**config.mk**
```make
export PLATFORM = ihp-sg13g2
export DESIGN_NAME = control_sequencer
export DESIGN_NICKNAME = d
export VERILOG_FILES = /design/src/rtl/cs_pkg.sv /design/src/rtl/cs_mem_wait.sv /design/src/rtl/control_sequencer.sv
export SDC_FILE = /design/constraint.sdc
export NUM_CORES = 1
export LEC_CHECK = 0
export ABC_CLOCK_PERIOD_IN_PS = 1150
export BUFFER_PORTS_ARGS = -buffer_cell sg13g2_buf_2
export CORE_MARGIN = 20
export CORE_UTILIZATION = 44
export CTS_CLUSTER_DIAMETER = 150
export CTS_CLUSTER_SIZE = 6
export DETAILED_ROUTE_END_ITERATION = 8
export GPL_TIMING_DRIVEN = 0
export PLACE_DENSITY_LB_ADDON = 0.1
export SLEW_MARGIN = 20
export SYNTH_ARGS = -nofsm -noshare
export SYNTH_HDL_FRONTEND = slang
export SYNTH_SLANG_ARGS = --single-unit
```
**constraint.sdc**
```tcl
create_clock -name clk -period 1.15 [get_ports clk]
set_clock_uncertainty 0.1 [all_clocks]
set_input_delay 0.0575 -clock clk [delete_from_list [all_inputs] [get_ports clk]]
set_output_delay 0.0575 -clock clk [all_outputs]
set_load 0.005 [all_outputs]
```
**src/rtl/cs_pkg.sv**
```systemverilog
// Shared definitions for the mini-RISC control sequencer: opcodes, ALU
// function codes, control-step encoding and instruction classification.
// Configuration macro: MULDIV_EN (enables mul/div/mfhi/mflo decode).
package cs_pkg;

    localparam logic [4:0] OP_LD   = 5'b00000;
    localparam logic [4:0] OP_LDI  = 5'b00001;
    localparam logic [4:0] OP_ST   = 5'b00010;
    localparam logic [4:0] OP_ADD  = 5'b00011;
    localparam logic [4:0] OP_SUB  = 5'b00100;
    localparam logic [4:0] OP_AND  = 5'b00101;
    localparam logic [4:0] OP_OR   = 5'b00110;
    localparam logic [4:0] OP_SHR  = 5'b00111;
    localparam logic [4:0] OP_SHL  = 5'b01000;
    localparam logic [4:0] OP_ROR  = 5'b01001;
    localparam logic [4:0] OP_ROL  = 5'b01010;
    localparam logic [4:0] OP_ADDI = 5'b01011;
    localparam logic [4:0] OP_ANDI = 5'b01100;
    localparam logic [4:0] OP_ORI  = 5'b01101;
    localparam logic [4:0] OP_MUL  = 5'b01110;
    localparam logic [4:0] OP_DIV  = 5'b01111;
    localparam logic [4:0] OP_MFHI = 5'b10000;
    localparam logic [4:0] OP_MFLO = 5'b10001;
    localparam logic [4:0] OP_BR   = 5'b10010;
    localparam logic [4:0] OP_JR   = 5'b10011;
    localparam logic [4:0] OP_NOP  = 5'b11010;
    localparam logic [4:0] OP_HALT = 5'b11011;

    // ALU function codes; ADD is zero so an idle alu_op reads as ADD.
    localparam logic [3:0] ALU_ADD = 4'd0;
    localparam logic [3:0] ALU_SUB = 4'd1;
    localparam logic [3:0] ALU_AND = 4'd2;
    localparam logic [3:0] ALU_OR  = 4'd3;
    localparam logic [3:0] ALU_SHR = 4'd4;
    localparam logic [3:0] ALU_SHL = 4'd5;
    localparam logic [3:0] ALU_ROR = 4'd6;
    localparam logic [3:0] ALU_ROL = 4'd7;
    localparam logic [3:0] ALU_MUL = 4'd8;
    localparam logic [3:0] ALU_DIV = 4'd9;

    typedef enum logic [3:0] {
        RESET_S = 4'd0, T0 = 4'd1, T1 = 4'd2, T2 = 4'd3, T3 = 4'd4,
        T4 = 4'd5, T5 = 4'd6, T6 = 4'd7, T7 = 4'd8, HALT_S = 4'd9
    } state_t;

    typedef enum logic [3:0] {
        CL_NOP = 4'd0, CL_ALU_R = 4'd1, CL_ALU_I = 4'd2, CL_LDI = 4'd3,
        CL_LD = 4'd4, CL_ST = 4'd5, CL_BR = 4'd6, CL_JR = 4'd7,
        CL_HALT = 4'd8, CL_MULDIV = 4'd9, CL_MFHI = 4'd10, CL_MFLO = 4'd11
    } class_t;

    // Groups opcodes by the control-step sequence they follow.
    function automatic class_t op_class(input logic [4:0] op);
        case (op)
            OP_ADD, OP_SUB, OP_AND, OP_OR, OP_SHR,
            OP_SHL, OP_ROR, OP_ROL:             op_class = CL_ALU_R;
            OP_ADDI, OP_ANDI, OP_ORI:           op_class = CL_ALU_I;
            OP_LDI:                             op_class = CL_LDI;
            OP_LD:                              op_class = CL_LD;
            OP_ST:                              op_class = CL_ST;
            OP_BR:                              op_class = CL_BR;
            OP_JR:                              op_class = CL_JR;
            OP_HALT:                            op_class = CL_HALT;
`ifdef MULDIV_EN
            OP_MUL, OP_DIV:                     op_class = CL_MULDIV;
            OP_MFHI:                            op_class = CL_MFHI;
            OP_MFLO:                            op_class = CL_MFLO;
`endif
            default:                            op_class = CL_NOP;
        endcase
    endfunction

    // ALU function used by the step that loads Z for this opcode.
    function automatic logic [3:0] alu_of(input logic [4:0] op);
        case (op)
            OP_SUB:          alu_of = ALU_SUB;
            OP_AND, OP_ANDI: alu_of = ALU_AND;
            OP_OR, OP_ORI:   alu_of = ALU_OR;
            OP_SHR:          alu_of = ALU_SHR;
            OP_SHL:          alu_of = ALU_SHL;
            OP_ROR:          alu_of = ALU_ROR;
            OP_ROL:          alu_of = ALU_ROL;
            OP_MUL:          alu_of = ALU_MUL;
            OP_DIV:          alu_of = ALU_DIV;
            default:         alu_of = ALU_ADD;
        endcase
    endfunction

endpackage

```
**src/rtl/cs_mem_wait.sv**
```systemverilog
// Memory wait counter shared by the instruction fetch and load/store waits.
// 'timeout' fires in the MEM_WAIT_MAX-th consecutive held cycle when mem_done
// is still low; mem_done in that same cycle wins. mem_err is sticky until reset.
module cs_mem_wait #(
    parameter int MEM_WAIT_MAX = 16
) (
    input  logic clk,
    input  logic reset,
    input  logic waiting,
    input  logic mem_done,
    output logic timeout,
    output logic mem_err
);
    localparam int CW = $clog2(MEM_WAIT_MAX + 1);
    localparam logic [CW-1:0] LAST_C = CW'(MEM_WAIT_MAX - 1);
    localparam logic [CW-1:0] ONE_C  = CW'(1);

    logic [CW-1:0] count_r;
    logic          mem_err_r;

    assign timeout = waiting && !mem_done && (count_r == LAST_C);
    assign mem_err = mem_err_r;

    // Count held wait cycles; clear on completion, timeout or leaving the wait.
    always_ff @(posedge clk or posedge reset) begin
        if (reset) begin
            count_r   <= {CW{1'b0}};
            mem_err_r <= 1'b0;
        end else begin
            if (waiting && !mem_done && !timeout) begin
                count_r <= count_r + ONE_C;
            end else begin
                count_r <= {CW{1'b0}};
            end
            mem_err_r <= mem_err_r | timeout;
        end
    end

endmodule

```
**src/rtl/control_sequencer.sv**
```systemverilog
// Control-step FSM for the mini-RISC datapath. Outputs are Moore-decoded from
// the registered step and IR (plus con_ff for the conditional branch load).
// IR is expected to present the fetched instruction by T2.
// Configuration macro: MULDIV_EN adds mul/div/mfhi/mflo sequences; when it is
// undefined those opcodes run as nop and HIin/LOin/HIout/LOout stay 0.
module control_sequencer
    import cs_pkg::*;
#(
    parameter int MEM_WAIT_MAX = 16
) (
    input  logic        clk,
    input  logic        reset,
    input  logic [31:0] IR,
    input  logic        con_ff,
    input  logic        mem_done,
    output logic        Gra, Grb, Grc,
    output logic        Rin, Rout, BAout, Cout,
    output logic        PCout, MDRout, Zhighout, Zlowout, HIout, LOout,
    output logic        PCin, IRin, MARin, MDRin, Yin, Zin, HIin, LOin, CONin,
    output logic        IncPC, Read, Write,
    output logic [3:0]  alu_op,
    output logic        run,
    output logic        mem_err
);
    state_t     state_r, next_s;
    class_t     cls_s;
    logic [4:0] opcode_s;
    logic [3:0] alu_code_s;
    logic       waiting_s, timeout_s;
    logic       unused_ir_s;

    assign opcode_s    = IR[31:27];
    assign cls_s       = op_class(opcode_s);
    assign alu_code_s  = alu_of(opcode_s);
    assign unused_ir_s = ^IR[26:0];
    assign waiting_s   = (state_r == T1) ||
                         ((state_r == T6) && (cls_s == CL_LD)) ||
                         ((state_r == T7) && (cls_s == CL_ST));

    cs_mem_wait #(.MEM_WAIT_MAX(MEM_WAIT_MAX)) u_mem_wait (
        .clk      (clk),
        .reset    (reset),
        .waiting  (waiting_s),
        .mem_done (mem_done),
        .timeout  (timeout_s),
        .mem_err  (mem_err)
    );

    // Control-step register; reset aborts any instruction immediately.
    always_ff @(posedge clk or posedge reset) begin
        if (reset) begin
            state_r <= RESET_S;
        end else begin
            state_r <= next_s;
        end
    end

    // Next control step from the current step, instruction class and memory handshake.
    always_comb begin
        next_s = state_r;
        case (state_r)
            RESET_S: next_s = T0;
            T0:      next_s = T1;
            T1: begin
                if (mem_done)       next_s = T2;
                else if (timeout_s) next_s = HALT_S;
                else                next_s = T1;
            end
            T2: begin
                case (cls_s)
                    CL_HALT: next_s = HALT_S;
                    CL_NOP:  next_s = T0;
                    default: next_s = T3;
                endcase
            end
            T3: begin
                if (cls_s == CL_JR || cls_s == CL_MFHI || cls_s == CL_MFLO) next_s = T0;
                else                                                        next_s = T4;
            end
            T4: next_s = T5;
            T5: begin
                case (cls_s)
                    CL_LD, CL_ST, CL_BR, CL_MULDIV: next_s = T6;
                    default:                        next_s = T0;
                endcase
            end
            T6: begin
                case (cls_s)
                    CL_LD: begin
                        if (mem_done)       next_s = T7;
                        else if (timeout_s) next_s = HALT_S;
                        else                next_s = T6;
                    end
                    CL_ST:   next_s = T7;
                    default: next_s = T0;
                endcase
            end
            T7: begin
                if (cls_s == CL_ST) begin
                    if (mem_done)       next_s = T0;
                    else if (timeout_s) next_s = HALT_S;
                    else                next_s = T7;
                end else begin
                    next_s = T0;
                end
            end
            HALT_S:  next_s = HALT_S;
            default: next_s = RESET_S;
        endcase
    end

    // Strobe decode: everything idle by default, one bus source per step.
    always_comb begin
        {Gra, Grb, Grc, Rin, Rout, BAout, Cout}                   = 7'b0;
        {PCout, MDRout, Zhighout, Zlowout, HIout, LOout}          = 6'b0;
        {PCin, IRin, MARin, MDRin, Yin, Zin, HIin, LOin, CONin}   = 9'b0;
        {IncPC, Read, Write}                                      = 3'b0;
        alu_op = ALU_ADD;
        run    = 1'b1;
        case (state_r)
            RESET_S: run = 1'b1;
            T0: {PCout, MARin, IncPC, Zin}  = 4'b1111;
            T1: {Zlowout, PCin, Read, MDRin} = 4'b1111;
            T2: {MDRout, IRin}               = 2'b11;
            T3: begin
                case (cls_s)
                    CL_ALU_R, CL_ALU_I:  {Grb, Rout, Yin}   = 3'b111;
                    CL_LDI, CL_LD, CL_ST: {Grb, BAout, Yin} = 3'b111;
                    CL_BR:               {Gra, Rout, CONin} = 3'b111;
                    CL_JR:               {Gra, Rout, PCin}  = 3'b111;
`ifdef MULDIV_EN
                    CL_MULDIV:           {Gra, Rout, Yin}   = 3'b111;
                    CL_MFHI:             {HIout, Gra, Rin}  = 3'b111;
                    CL_MFLO:             {LOout, Gra, Rin}  = 3'b111;
`endif
                    default:             run = 1'b1;
                endcase
            end
            T4: begin
                case (cls_s)
                    CL_ALU_R: begin
                        {Grc, Rout, Zin} = 3'b111;
                        alu_op = alu_code_s;
                    end
                    CL_ALU_I, CL_LDI, CL_LD, CL_ST: begin
                        {Cout, Zin} = 2'b11;
                        alu_op = alu_code_s;
                    end
                    CL_BR: {PCout, Yin} = 2'b11;
`ifdef MULDIV_EN
                    CL_MULDIV: begin
                        {Grb, Rout, Zin} = 3'b111;
                        alu_op = alu_code_s;
                    end
`endif
                    default: run = 1'b1;
                endcase
            end
            T5: begin
                case (cls_s)
                    CL_ALU_R, CL_ALU_I, CL_LDI: {Zlowout, Gra, Rin} = 3'b111;
                    CL_LD, CL_ST:               {Zlowout, MARin}    = 2'b11;
                    CL_BR: begin
                        {Cout, Zin} = 2'b11;
                        alu_op = ALU_ADD;
                    end
`ifdef MULDIV_EN
                    CL_MULDIV: {Zlowout, LOin} = 2'b11;
`endif
                    default: run = 1'b1;
                endcase
            end
            T6: begin
                case (cls_s)
                    CL_LD: {Read, MDRin}       = 2'b11;
                    CL_ST: {Gra, Rout, MDRin}  = 3'b111;
                    CL_BR: begin
                        Zlowout = 1'b1;
                        PCin    = con_ff;
                    end
`ifdef MULDIV_EN
                    CL_MULDIV: {Zhighout, HIin} = 2'b11;
`endif
                    default: run = 1'b1;
                endcase
            end
            T7: begin
                case (cls_s)
                    CL_LD:   {MDRout, Gra, Rin} = 3'b111;
                    CL_ST:   {MDRout, Write}    = 2'b11;
                    default: run = 1'b1;
                endcase
            end
            HALT_S:  run = 1'b0;
            default: run = 1'b0;
        endcase
    end

endmodule
```
==> results of run 1 <==
## sequential cells by signal, summed over array words and instances (netlist names)
register and count:
u_mem_wait.mem_err 1, state_r 4, u_mem_wait.count_r 5
## cell usage after synthesis (all sizes together)
master / n / area share
nor2: 27 / 0.094
o21ai: 21 / 0.091
nand2: 18 / 0.063
buf: 17 / 0.11
a21oi: 12 / 0.055
nand2b: 11 / 0.048
dfrbpq: 10 / 0.23
inv: 10 / 0.026
nand3: 9 / 0.039
nor2b: 9 / 0.041
nor3: 7 / 0.034
a22oi: 5 / 0.026
or2: 5 / 0.022
nand4: 3 / 0.016
and2: 2 / 0.0087
and3: 2 / 0.012
mux2: 2 / 0.017
nand3b: 2 / 0.012
nor4: 2 / 0.010
xor2: 2 / 0.014
a21o: 1 / 0.0061
a221oi: 1 / 0.0069
or4: 1 / 0.0069
tielo: 1 / 0.0035
xnor2: 1 / 0.0069
## worst max-delay path, cell delays in order, from the launching register on
cell,delay [ns]
dfrbpq_2,0.21
nor2b_2,0.16
buf_2,0.11
nand2_2,0.09
nor2_2,0.09
a22oi_1,0.11
inv_1,0.05
buf_2,0.08
## placed cells by master (no fill, tap or decap), drive strengths merged
cell type	synthesis	layout
a221oi	1	1
nor4	2	2
nand3b	2	2
and2	2	2
inv	10	10
nand3	9	9
buf	17	92
nor2	27	27
nand4	3	3
xor2	2	2
or2	5	5
o21ai	21	21
xnor2	1	1
nand2	18	18
nor3	7	7
nor2b	9	9
nand2b	11	11
dfrbpq	10	10
a21oi	12	12
or4	1	1
a22oi	5	5
and3	2	2
a21o	1	1
tielo	1	6
mux2	2	2
## metrics by stage
| stage | util | hold WS (ns) |
|---|---|---|
| 3_5_place_dp | 0.564 | 0.173 |
| 6_report | 0.665 | 0.0289 |
| 2_1_floorplan | - | 0.106 |
| 3_3_place_gp | 0.548 | 0.170 |
| 5_1_grt | 0.665 | 0.0172 |
| 4_1_cts | 0.617 | 0.0243 |
## logic make-up (layout without fill, tap and decap cells)
| logic type | after synthesis | after routing | synth area share |
|---|---|---|---|
| xor+xnor | 3 | 3 | 0.0208 |
| other cells | 1 | 6 | 0.00347 |
| compound gates | 40 | 40 | 0.185 |
| mux | 2 | 2 | 0.0174 |
| simple gates | 98 | 98 | 0.405 |
| buf+inv | 27 | 102 | 0.134 |
| flops | 10 | 10 | 0.234 |
## metal layers
| metal | global-route usage | vias up |
|---|---|---|
| Metal1 | - | 766 |
| Metal4 | 0 | 0 |
| Metal5 | 0 | - |
| Metal2 | 0.174 | 710 |
| Metal3 | 0.0990 | 57 |
## final timing paths
check | slack (ns) | to | cells past startpoint | startpoint
max | -0.07 | Rin | 7 | state_r[2]$_DFF_PP0_
min | 0.03 | state_r[3]$_DFF_PP0_ | 2 | reset
max reg2reg | -0.05 | state_r[1]$_DFF_PP0_ | 9 | state_r[0]$_DFF_PP0_
min reg2reg | 0.19 | u_mem_wait.mem_err$_DFF_PP0_ | 1 | u_mem_wait.mem_err$_DFF_PP0_
max in group asynchronous | 0.61 | state_r[2]$_DFF_PP0_ | 3 | reset
min in group clk | 0.07 | u_mem_wait.mem_err$_DFF_PP0_ | 4 | mem_done
## power by group
group          switching [W]  internal [W]
sequential         0.0000504      0.000571
clock              0.0000731     0.0000520
combinational       0.000557      0.000606
## area by class of cell
cell class,count,area [µm²],share of cell area
Sequential cell,10,497,0.169
Buffer,13,103,0.0353
Tie cell,6,43.5,0.0148
Multi-Input combinational cell,143,1460,0.498
Inverter,10,54.4,0.0186
Clock buffer,3,27.2,0.00928
Timing Repair Buffer,76,748,0.255
## repair_timing
item	in CTS	in global routing
endpoints found under the setup margin	32	28
pin swaps	16	23
setup buffers	21	18
gates resized for setup	38	21
==> impl_results.md, run 1 <==
- Share of post-route cells with drive strength above 1: 0.341
- CTS root buf: buf_2
- DR WL Metal4: 325 µm
- Row count: 17
- Pleak: 110 nW
- GRT Total Usage: 0.0658
- Final worst path period share: 1.06
- Clk slew on worst S/H paths: 0.05 ns
- Post-Synthesis Cells: 181
- Antenna violations before repair: 0
- Max-fanout violation count: 0
- Worst slack, placed: -0.255 ns
- RSZ-0062 raised after global routing: yes
- Die height: 109 µm
- Top layer in use: Metal4
- First-pass detailed-route iteration total: 4
- Max-cap viol count: 0
- Final Total Pwr: 0.00191 W
- Post-Route WL: 5880 µm
- Mapped Area: 0.00209 mm²
- Total core area: 0.00441 mm²
- Placed inst area: 0.00249 mm²
- 1st-iter DRT viols: 139
- Tapcells: 0
- Max-slew violation count: 0
- IO buf count: 32
- Layout area overhead: 40.4%
- Fin crit period: 1.22 ns
- CTS H-tree depth: 1
- First-pass GRT wire length: 8880 µm
- WS Path Type: flip-flop to primary output
- Least-Margin Pin Slew: 0.249 ns
- Die span in x: 109 µm
- Final Wtd Congestion: 0.537
- Ant. Diodes: 0
- Final HPWL DP: 4300 µm
- Vias in the first global route: 1,437
- Final hold violations: 0
- Crit Path Max Fanout: 4
- Die ar.: 0.0119 mm²
- Final #Nets: 299
- Seq cells post-synth: 10
- DR WL Metal3: 2540 µm
- VDD IR-drop max: 0.00318 V
- CP Launch Type: flip-flop
- Fin cells: 261
- Post-route ant nets: 0
- Data arrival, critical path: 1.06 ns
- Bufs on Longest Clock Path: 2
- Violated checks: negative setup slack
- Fmax: 0.819 GHz
- Setup slack after layout: -0.0713 ns
- Kind of end point of the critical path: primary output
- Sequential fraction of the synthesis area: 0.234
- Mean Syn Cell Area: 11.5 µm²
- Worst-skew pair later-pin latency: 0.16 ns
- Hold crit path type: input port to asynchronous set/reset pin
- IO Count: 67
- Vias: 1,533
- Final setup viols: 20
- Initial Util: 0.474
- Sum Neg Setup Slack: -0.688 ns
- DRC: 0
- Final Instance Area: 0.00293 mm²
- Routed WL per cell: 22.5 µm
- TritonCTS buffer count: 3
- Largest net degree at the start of global routing: 9
- Metal2 WL: 3010 µm
- Pwr/cell area: 651 mW/mm²
- Crit path required time: 0.99 ns
- Clock Sink Count: 10
- Layout fillers: 244
- Gr ovfl total: 0
- Slew margin rel.: 0.901
- Inst Count DP: 228
- Status: finished with violations
- Synth cell types: 32
- TritonCTS clock tree: built
- Synth Warn #: 1
- Hold_buf cts: 0
- Vias per inst: 5.87
(Power assumes the default switching activity.)
==> run 2: changes to the inputs <==
--- a/config.mk
+++ b/config.mk
@@ -5,6 +5,7 @@
 export SDC_FILE = /design/constraint.sdc
 export NUM_CORES = 1
 export LEC_CHECK = 0
+export ABC_AREA = 0
 export ABC_CLOCK_PERIOD_IN_PS = 1150
 export BUFFER_PORTS_ARGS = -buffer_cell sg13g2_buf_2
 export CORE_MARGIN = 20
@@ -13,7 +14,7 @@
 export CTS_CLUSTER_SIZE = 6
 export DETAILED_ROUTE_END_ITERATION = 8
 export GPL_TIMING_DRIVEN = 0
-export PLACE_DENSITY_LB_ADDON = 0.1
+export PLACE_DENSITY = 0.78
 export SLEW_MARGIN = 20
 export SYNTH_ARGS = -nofsm -noshare
 export SYNTH_HDL_FRONTEND = slang
==> run 2 against run 1 <==
  * The flow still finishes with violations (negative setup slack)
  * Non-clock buffer count shrank 5
  * Power shrank 6.4%
  * Routed wire length shrank 7.6%
  * Combinational power shrank 9%
  * Global-route usage shrank 0.43 points
  * Via count shrank 6.5%
  * Final area shrank 2.8%
  * Critical path depth grew 2
  * Critical endpoint is now state_r[2]$_DFF_PP0_
==> impl_results.md, run 2 (synthesis results as in run 1) <==
- Ant. Diodes: 0 (unchanged)
- Final HPWL DP: 4080 µm (-5.1%)
- Vias in the first global route: 1,444 (+0.49%)
- CTS root buf: buf_2
- WS Path Type: flip-flop to flip-flop
- DRC: 0 (unchanged)
- Violated checks: negative setup slack
- Largest register by flop count: u_mem_wait.count_r
- Sum Neg Setup Slack: -0.290 ns (+0.397 ns)
- Final Wtd Congestion: 0.531 (-1.0%)
- First-pass GRT wire length: 8480 µm (-4.5%)
- Tapcells: 0 (unchanged)
- Number of flip-flops under the largest register name: 5 (unchanged)
- Gr ovfl total: 0 (unchanged)
- Bufs on Longest Clock Path: 2 (unchanged)
- Layout area overhead: 36.4%
- VDD IR-drop max: 0.00609 V (+92%)
- Max-slew violation count: 0 (unchanged)
- Pleak: 112 nW (+1.5%)
- First-pass detailed-route iteration total: 4 (unchanged)
- IO Count: 67 (unchanged)
- Final hold violations: 0 (unchanged)
- Inst Count DP: 228 (unchanged)
- Die height: 109 µm (unchanged)
- Kind of end point of the critical path: flip-flop
- Hold_buf cts: 0 (unchanged)
- Fmax: 0.827 GHz (+0.98%)
- Die ar.: 0.0119 mm² (unchanged)
- Most common cell after layout, fill and taps aside: buf_2
- 1st-iter DRT viols: 117 (-16%)
- Post-Route WL: 5430 µm (-7.6%)
- Fin crit period: 1.21 ns (-0.0118 ns)
- TritonCTS clock tree: built
- R2r worst-path depth: 9 (unchanged)
- CTS H-tree depth: 1 (unchanged)
- Post-route ant nets: 0 (unchanged)
- Largest net degree at the start of global routing: 9 (unchanged)
- Hold crit path type: input port to asynchronous set/reset pin
- Fin cells: 256 (-1.9%)
- Max-fanout violation count: 0 (unchanged)
- Data arrival, critical path: 1.14 ns (+0.08 ns)
- Worst-skew pair later-pin latency: 0.15 ns (about the same)
- Crit Path Max Fanout: 7 (+3)
- Die span in x: 109 µm (unchanged)
- TritonCTS buffer count: 3 (unchanged)
- CP Launch Type: flip-flop
- Final #Nets: 294 (-1.7%)
- Share of post-route cells with drive strength above 1: 0.332 (-0.00896)
- Max-cap viol count: 0 (unchanged)
- Initial Util: 0.474 (unchanged)
- Total core area: 0.00441 mm² (unchanged)
- Slew margin rel.: 0.888 (-0.0127)
- GRT Total Usage: 0.0615 (-0.00430)
- Most frequent cells in the layout: buf_2, buf_1, o21ai_1
- Status: finished with violations
- RSZ-0062 raised after global routing: yes
- Vias: 1,433 (-6.5%)
- Hold WS: 0.0406 ns (+0.0117 ns)
- Setup slack after layout: -0.0595 ns (+0.0118 ns)
- Routed WL per cell: 21.2 µm (-5.8%)
- Least-Margin Pin Slew: 0.281 ns (+0.0317 ns)
- IO buf count: 32 (unchanged)
- Final setup viols: 12 (-40%)
- Row count: 17 (unchanged)
- Vias per inst: 5.60 (-4.7%)
- Crit path required time: 1.08 ns (+0.09 ns)
- Antenna violations before repair: 0 (unchanged)
- Layout fillers: 257 (+5.3%)
- Final worst path period share: 1.05 (-0.0103)
- Clock Sink Count: 10 (unchanged)
- Clk slew on worst S/H paths: 0.06 ns (about the same)
- Pwr/cell area: 627 mW/mm² (-3.6%)
## run 2: cell types whose count changed in the layout (fill, tap and decap cells not counted), sizes merged
cell | previous run | this run
buf | 92 | 87
## run 2: final cells by class
| cell class | count | area [µm²] | area share |
|---|---|---|---|
| multi-input cells | 143 | 1440 | 0.506 |
| repair buffers | 71 | 680 | 0.239 |
| flip-flops and latches | 10 | 497 | 0.174 |
| plain buffers | 13 | 103 | 0.0363 |
| inverters | 10 | 56.2 | 0.0197 |
| tie cells | 6 | 43.5 | 0.0153 |
| clock buffers | 3 | 27.2 | 0.00955 |
## run 2: layer usage
metal   vias up  routed length (µm)  global-route usage
Metal1      751                   -                   -
Metal2      629                2860               0.160
Metal3       51                2270              0.0946
Metal4        2                 285                   0
Metal5        -                   7                   0
## run 2: power by group
part	internal, W	total (W)	switching [W]
clock network	0.0000518	0.000116	0.0000645
registers	0.000572	0.000623	0.0000510
logic	0.000532	0.00105	0.000517
total	0.00116	0.00179	0.000632
## run 2: final timing paths
kind | from | to | slack [ns]
max | state_r[3]$_DFF_PP0_ | state_r[2]$_DFF_PP0_ | -0.06
min | reset | u_mem_wait.count_r[2]$_DFF_PP0_ | 0.04
max reg2reg | state_r[3]$_DFF_PP0_ | state_r[2]$_DFF_PP0_ | -0.06
min reg2reg | u_mem_wait.mem_err$_DFF_PP0_ | u_mem_wait.mem_err$_DFF_PP0_ | 0.19
max in group asynchronous | reset | state_r[1]$_DFF_PP0_ | 0.62
min in group clk | mem_done | u_mem_wait.mem_err$_DFF_PP0_ | 0.05
## run 2: what timing repair did
item,CTS,global route
pin swaps,19,10
setup endpoints to repair,32,30
setup buffers,28,9
gates resized for setup,39,19
## run 2: critical path: stages, from the launching register on
cell and delay [ns]:
dfrbpq_2 0.21, buf_16 0.08, nor2b_2 0.08, buf_2 0.10, nand2_2 0.08, buf_8 0.10, buf_1 0.07, o21ai_1 0.04
nand3_1 0.15, nand3_1 0.08
## run 2: stage by stage
step	total power (W)	util	setup slack, ns	area (µm²)
detailed placement	0.00149	0.564	-0.312	2490
finish	0.00179	0.646	-0.0595	2850
floorplan	0.00118	-	0.0176	2130
global route	0.00191	0.646	-0.142	2850
global placement	0.00145	0.548	-0.0992	2420
CTS	0.00176	0.628	-0.0543	2770
==> run 3: changes to the inputs <==
--- a/config.mk
+++ b/config.mk
@@ -14,7 +14,9 @@
 export CTS_CLUSTER_SIZE = 6
 export DETAILED_ROUTE_END_ITERATION = 8
 export GPL_TIMING_DRIVEN = 0
+export MAX_ROUTING_LAYER = Metal4
 export PLACE_DENSITY = 0.78
+export SKIP_LAST_GASP = 1
 export SLEW_MARGIN = 20
 export SYNTH_ARGS = -nofsm -noshare
 export SYNTH_HDL_FRONTEND = slang
==> run 3 against run 2 <==
  * The flow still finishes with violations (negative setup slack)
  * Largest cell class unchanged
  * Power is essentially flat
  * Maximum frequency shrank 0.78%
  * Sequential share of layout area is essentially flat
  * Routed wire length shrank 0.98%
  * Count of clock-buffer cells in the layout is the same
  * Via count grew 0.49%
==> impl_results.md, run 3 (synthesis results as in run 1) <==
- Status: finished with violations
- Violated checks: negative setup slack
- Critical path, cell by cell: buf_16, nor2b_2, buf_2, nand2_2, buf_8, buf_1, o21ai_1, nand3_1, nand3_1
- GRT Total Usage: 0.0856 (+0.0241)
- Vias: 1,440 (+0.49%)
- Crit Path Max Fanout: 7 (unchanged)
- Reg-to-reg setup timing slack: -0.07 ns (about the same)
- Final Total Pwr: 0.00179 W (about the same)
- Largest net degree at the start of global routing: 9 (unchanged)
- Share of post-route cells with drive strength above 1: 0.324 (-0.00781)
- Die ar.: 0.0119 mm² (unchanged)
- Tapcells: 0 (unchanged)
- Least-Margin Pin Slew: 0.269 ns (-0.0112 ns)
- Reg2Reg Capture Point: state_r[2]$_DFF_PP0_
- Data arrival, critical path: 1.15 ns (about the same)
- Hold crit path type: input port to asynchronous set/reset pin
- Worst slack, placed: -0.312 ns (unchanged)
- First-pass detailed-route iteration total: 4 (unchanged)
- Initial Util: 0.474 (unchanged)
- Crit-path slowest cell: dfrbpq_2
- Final setup viols: 13 (+1)
- Critical path's largest stage delay: 0.21 ns (about the same)
- Post-Route WL: 5380 µm (-0.98%)
- Bufs on Longest Clock Path: 2 (unchanged)
- Cell mode on critical path: nand3_1
- Largest register by flop count: u_mem_wait.count_r
- Final Wtd Congestion: 0.655 (+23%)
- TritonCTS clock tree: built
- Die height: 109 µm (unchanged)
- IO buf count: 32 (unchanged)
- Kind of end point of the critical path: flip-flop
- RSZ-0062 raised after global routing: yes
- P_int: 0.00116 W (about the same)
- DRC: 0 (unchanged)
- DR WL Metal4: 248 µm (-13%)
- R2r worst-path depth: 9 (unchanged)
- Flop pwr share: 0.349 (about the same)
- Final #Nets: 294 (unchanged)
- Slew margin rel.: 0.893 (+0.00449)
- Post-route ant nets: 0 (unchanged)
- Hold_buf cts: 0 (unchanged)
- Ant. Diodes: 0 (unchanged)
- Die span in x: 109 µm (unchanged)
- Routed WL per cell: 21.0 µm (-0.98%)
- Max-cap viol count: 0 (unchanged)
- Clk slew on worst S/H paths: 0.06 ns (about the same)
- Worst-skew pair later-pin latency: 0.15 ns (about the same)
- CP Launch Type: flip-flop
- Total core area: 0.00441 mm² (unchanged)
- Vias in the first global route: 1,459 (+1.0%)
- Combinational share of power: 0.586 (about the same)
- IO Count: 67 (unchanged)
- Final hold violations: 0 (unchanged)
- Crit path required time: 1.08 ns (about the same)
- First-pass GRT wire length: 8450 µm (-0.42%)
- Fin crit period: 1.22 ns (+0.00950 ns)
- Fmax: 0.820 GHz (-0.78%)
- DR WL Metal3: 2250 µm (-0.88%)
- Final HPWL DP: 4080 µm (unchanged)
- Final Instance Area: 0.00284 mm² (-0.25%)
- Most common cell after layout, fill and taps aside: buf_2
- Most frequent cells in the layout: buf_2, buf_1, o21ai_1
- CTS root buf: buf_2
- Pwr/cell area: 629 mW/mm² (+0.21%)
- Clock Sink Count: 10 (unchanged)
- Clock power frac: 0.065 (about the same)
- Number of flip-flops under the largest register name: 5 (unchanged)
- Antenna violations before repair: 0 (unchanged)
- 1st-iter DRT viols: 104 (-11%)
- NetSw: 0.000633 W (about the same)
- Final worst path period share: 1.06 (+0.00826)
- Layout area overhead: 36.0%
- WS Path Type: flip-flop to flip-flop
- Metal2 WL: 2880 µm (+0.38%)
- Row count: 17 (unchanged)
- Pleak: 112 nW (+0.19%)
- Placed inst area: 0.00249 mm² (unchanged)
- TritonCTS buffer count: 3 (unchanged)
- R2r startpoint: state_r[3]$_DFF_PP0_
- CTS H-tree depth: 1 (unchanged)
- VDD IR-drop max: 0.00617 V (+1.3%)
- Switching part of the total: 0.354 (about the same)
- Max-fanout violation count: 0 (unchanged)
- Gr ovfl total: 0 (unchanged)
- Setup slack after layout: -0.0690 ns (-0.00950 ns)
- Vias per inst: 5.63 (+0.49%)
- Sum Neg Setup Slack: -0.341 ns (-0.0511 ns)
- Max-slew violation count: 0 (unchanged)
[run 3: changes by cell type in the layout (fill, tap and decap cells not counted)]
cell,change
buf_2,-1
buf_1,+1
a21oi_2,-1
a21oi_1,+1
[run 3: power by group through the flow]
stage | clock (W) | combinational (W) | sequential, W
CTS | 0.000118 | 0.00102 | 0.000615
detailed placement | 0 | 0.000888 | 0.000599
finish | 0.000116 | 0.00105 | 0.000624
floorplan | 0 | 0.000586 | 0.000594
global placement | 0 | 0.000853 | 0.000597
global route | 0.000128 | 0.00115 | 0.000634
[run 3: worst max-delay path by stage]
stage | from | end
detailed placement | state_r[2]$_DFF_PP0_ | u_mem_wait.count_r[2]$_DFF_PP0_
floorplan | state_r[2]$_DFF_PP0_ | state_r[0]$_DFF_PP0_
CTS | state_r[2]$_DFF_PP0_ | Read
global placement | state_r[2]$_DFF_PP0_ | state_r[2]$_DFF_PP0_
finish | state_r[3]$_DFF_PP0_ | state_r[2]$_DFF_PP0_
global route | state_r[3]$_DFF_PP0_ | MARin
[run 3: timing repair]
item / in CTS / in global routing
endpoints found under the hold margin: 0 / 0
pin swaps: 18 / 10
resized for setup: 38 / 18
setup buffers: 28 / 9
endpoints found under the setup margin: 32 / 31
[run 3: stage by stage]
stage | cells | util | hold WS, ns
global route | 256 | 0.645 | 0.0393
global placement | 218 | 0.548 | 0.172
CTS | 254 | 0.627 | 0.0380
detailed placement | 228 | 0.564 | 0.175
floorplan | 186 | - | 0.106
finish | 256 | 0.645 | 0.0437
[run 3: cell type report]
cell class	instances	area (µm²)
Fill cell	258	1570
Sequential cell	10	497
Multi-Input combinational cell	143	1440
Timing Repair Buffer	71	679
Buffer	13	103
Tie cell	6	43.5
Inverter	10	56.2
Clock buffer	3	27.2
[run 3: layer usage]
metal / share of wire / global-route usage / vias up
Metal1: - / - / 753
Metal2: 0.53 / 0.159 / 643
Metal3: 0.42 / 0.0946 / 44
Metal4: 0.046 / 0 / 0
Metal5: 0 / - / -
[run 3: worst max-delay path, delay by kind of cell (launching register included)]
kind                   cells  cell delay (ns)
flip-flops                 1             0.21
AO/OA/AOI/OAI              1             0.04
buffers and inverters      4             0.35
AND/OR/NAND/NOR            4             0.40
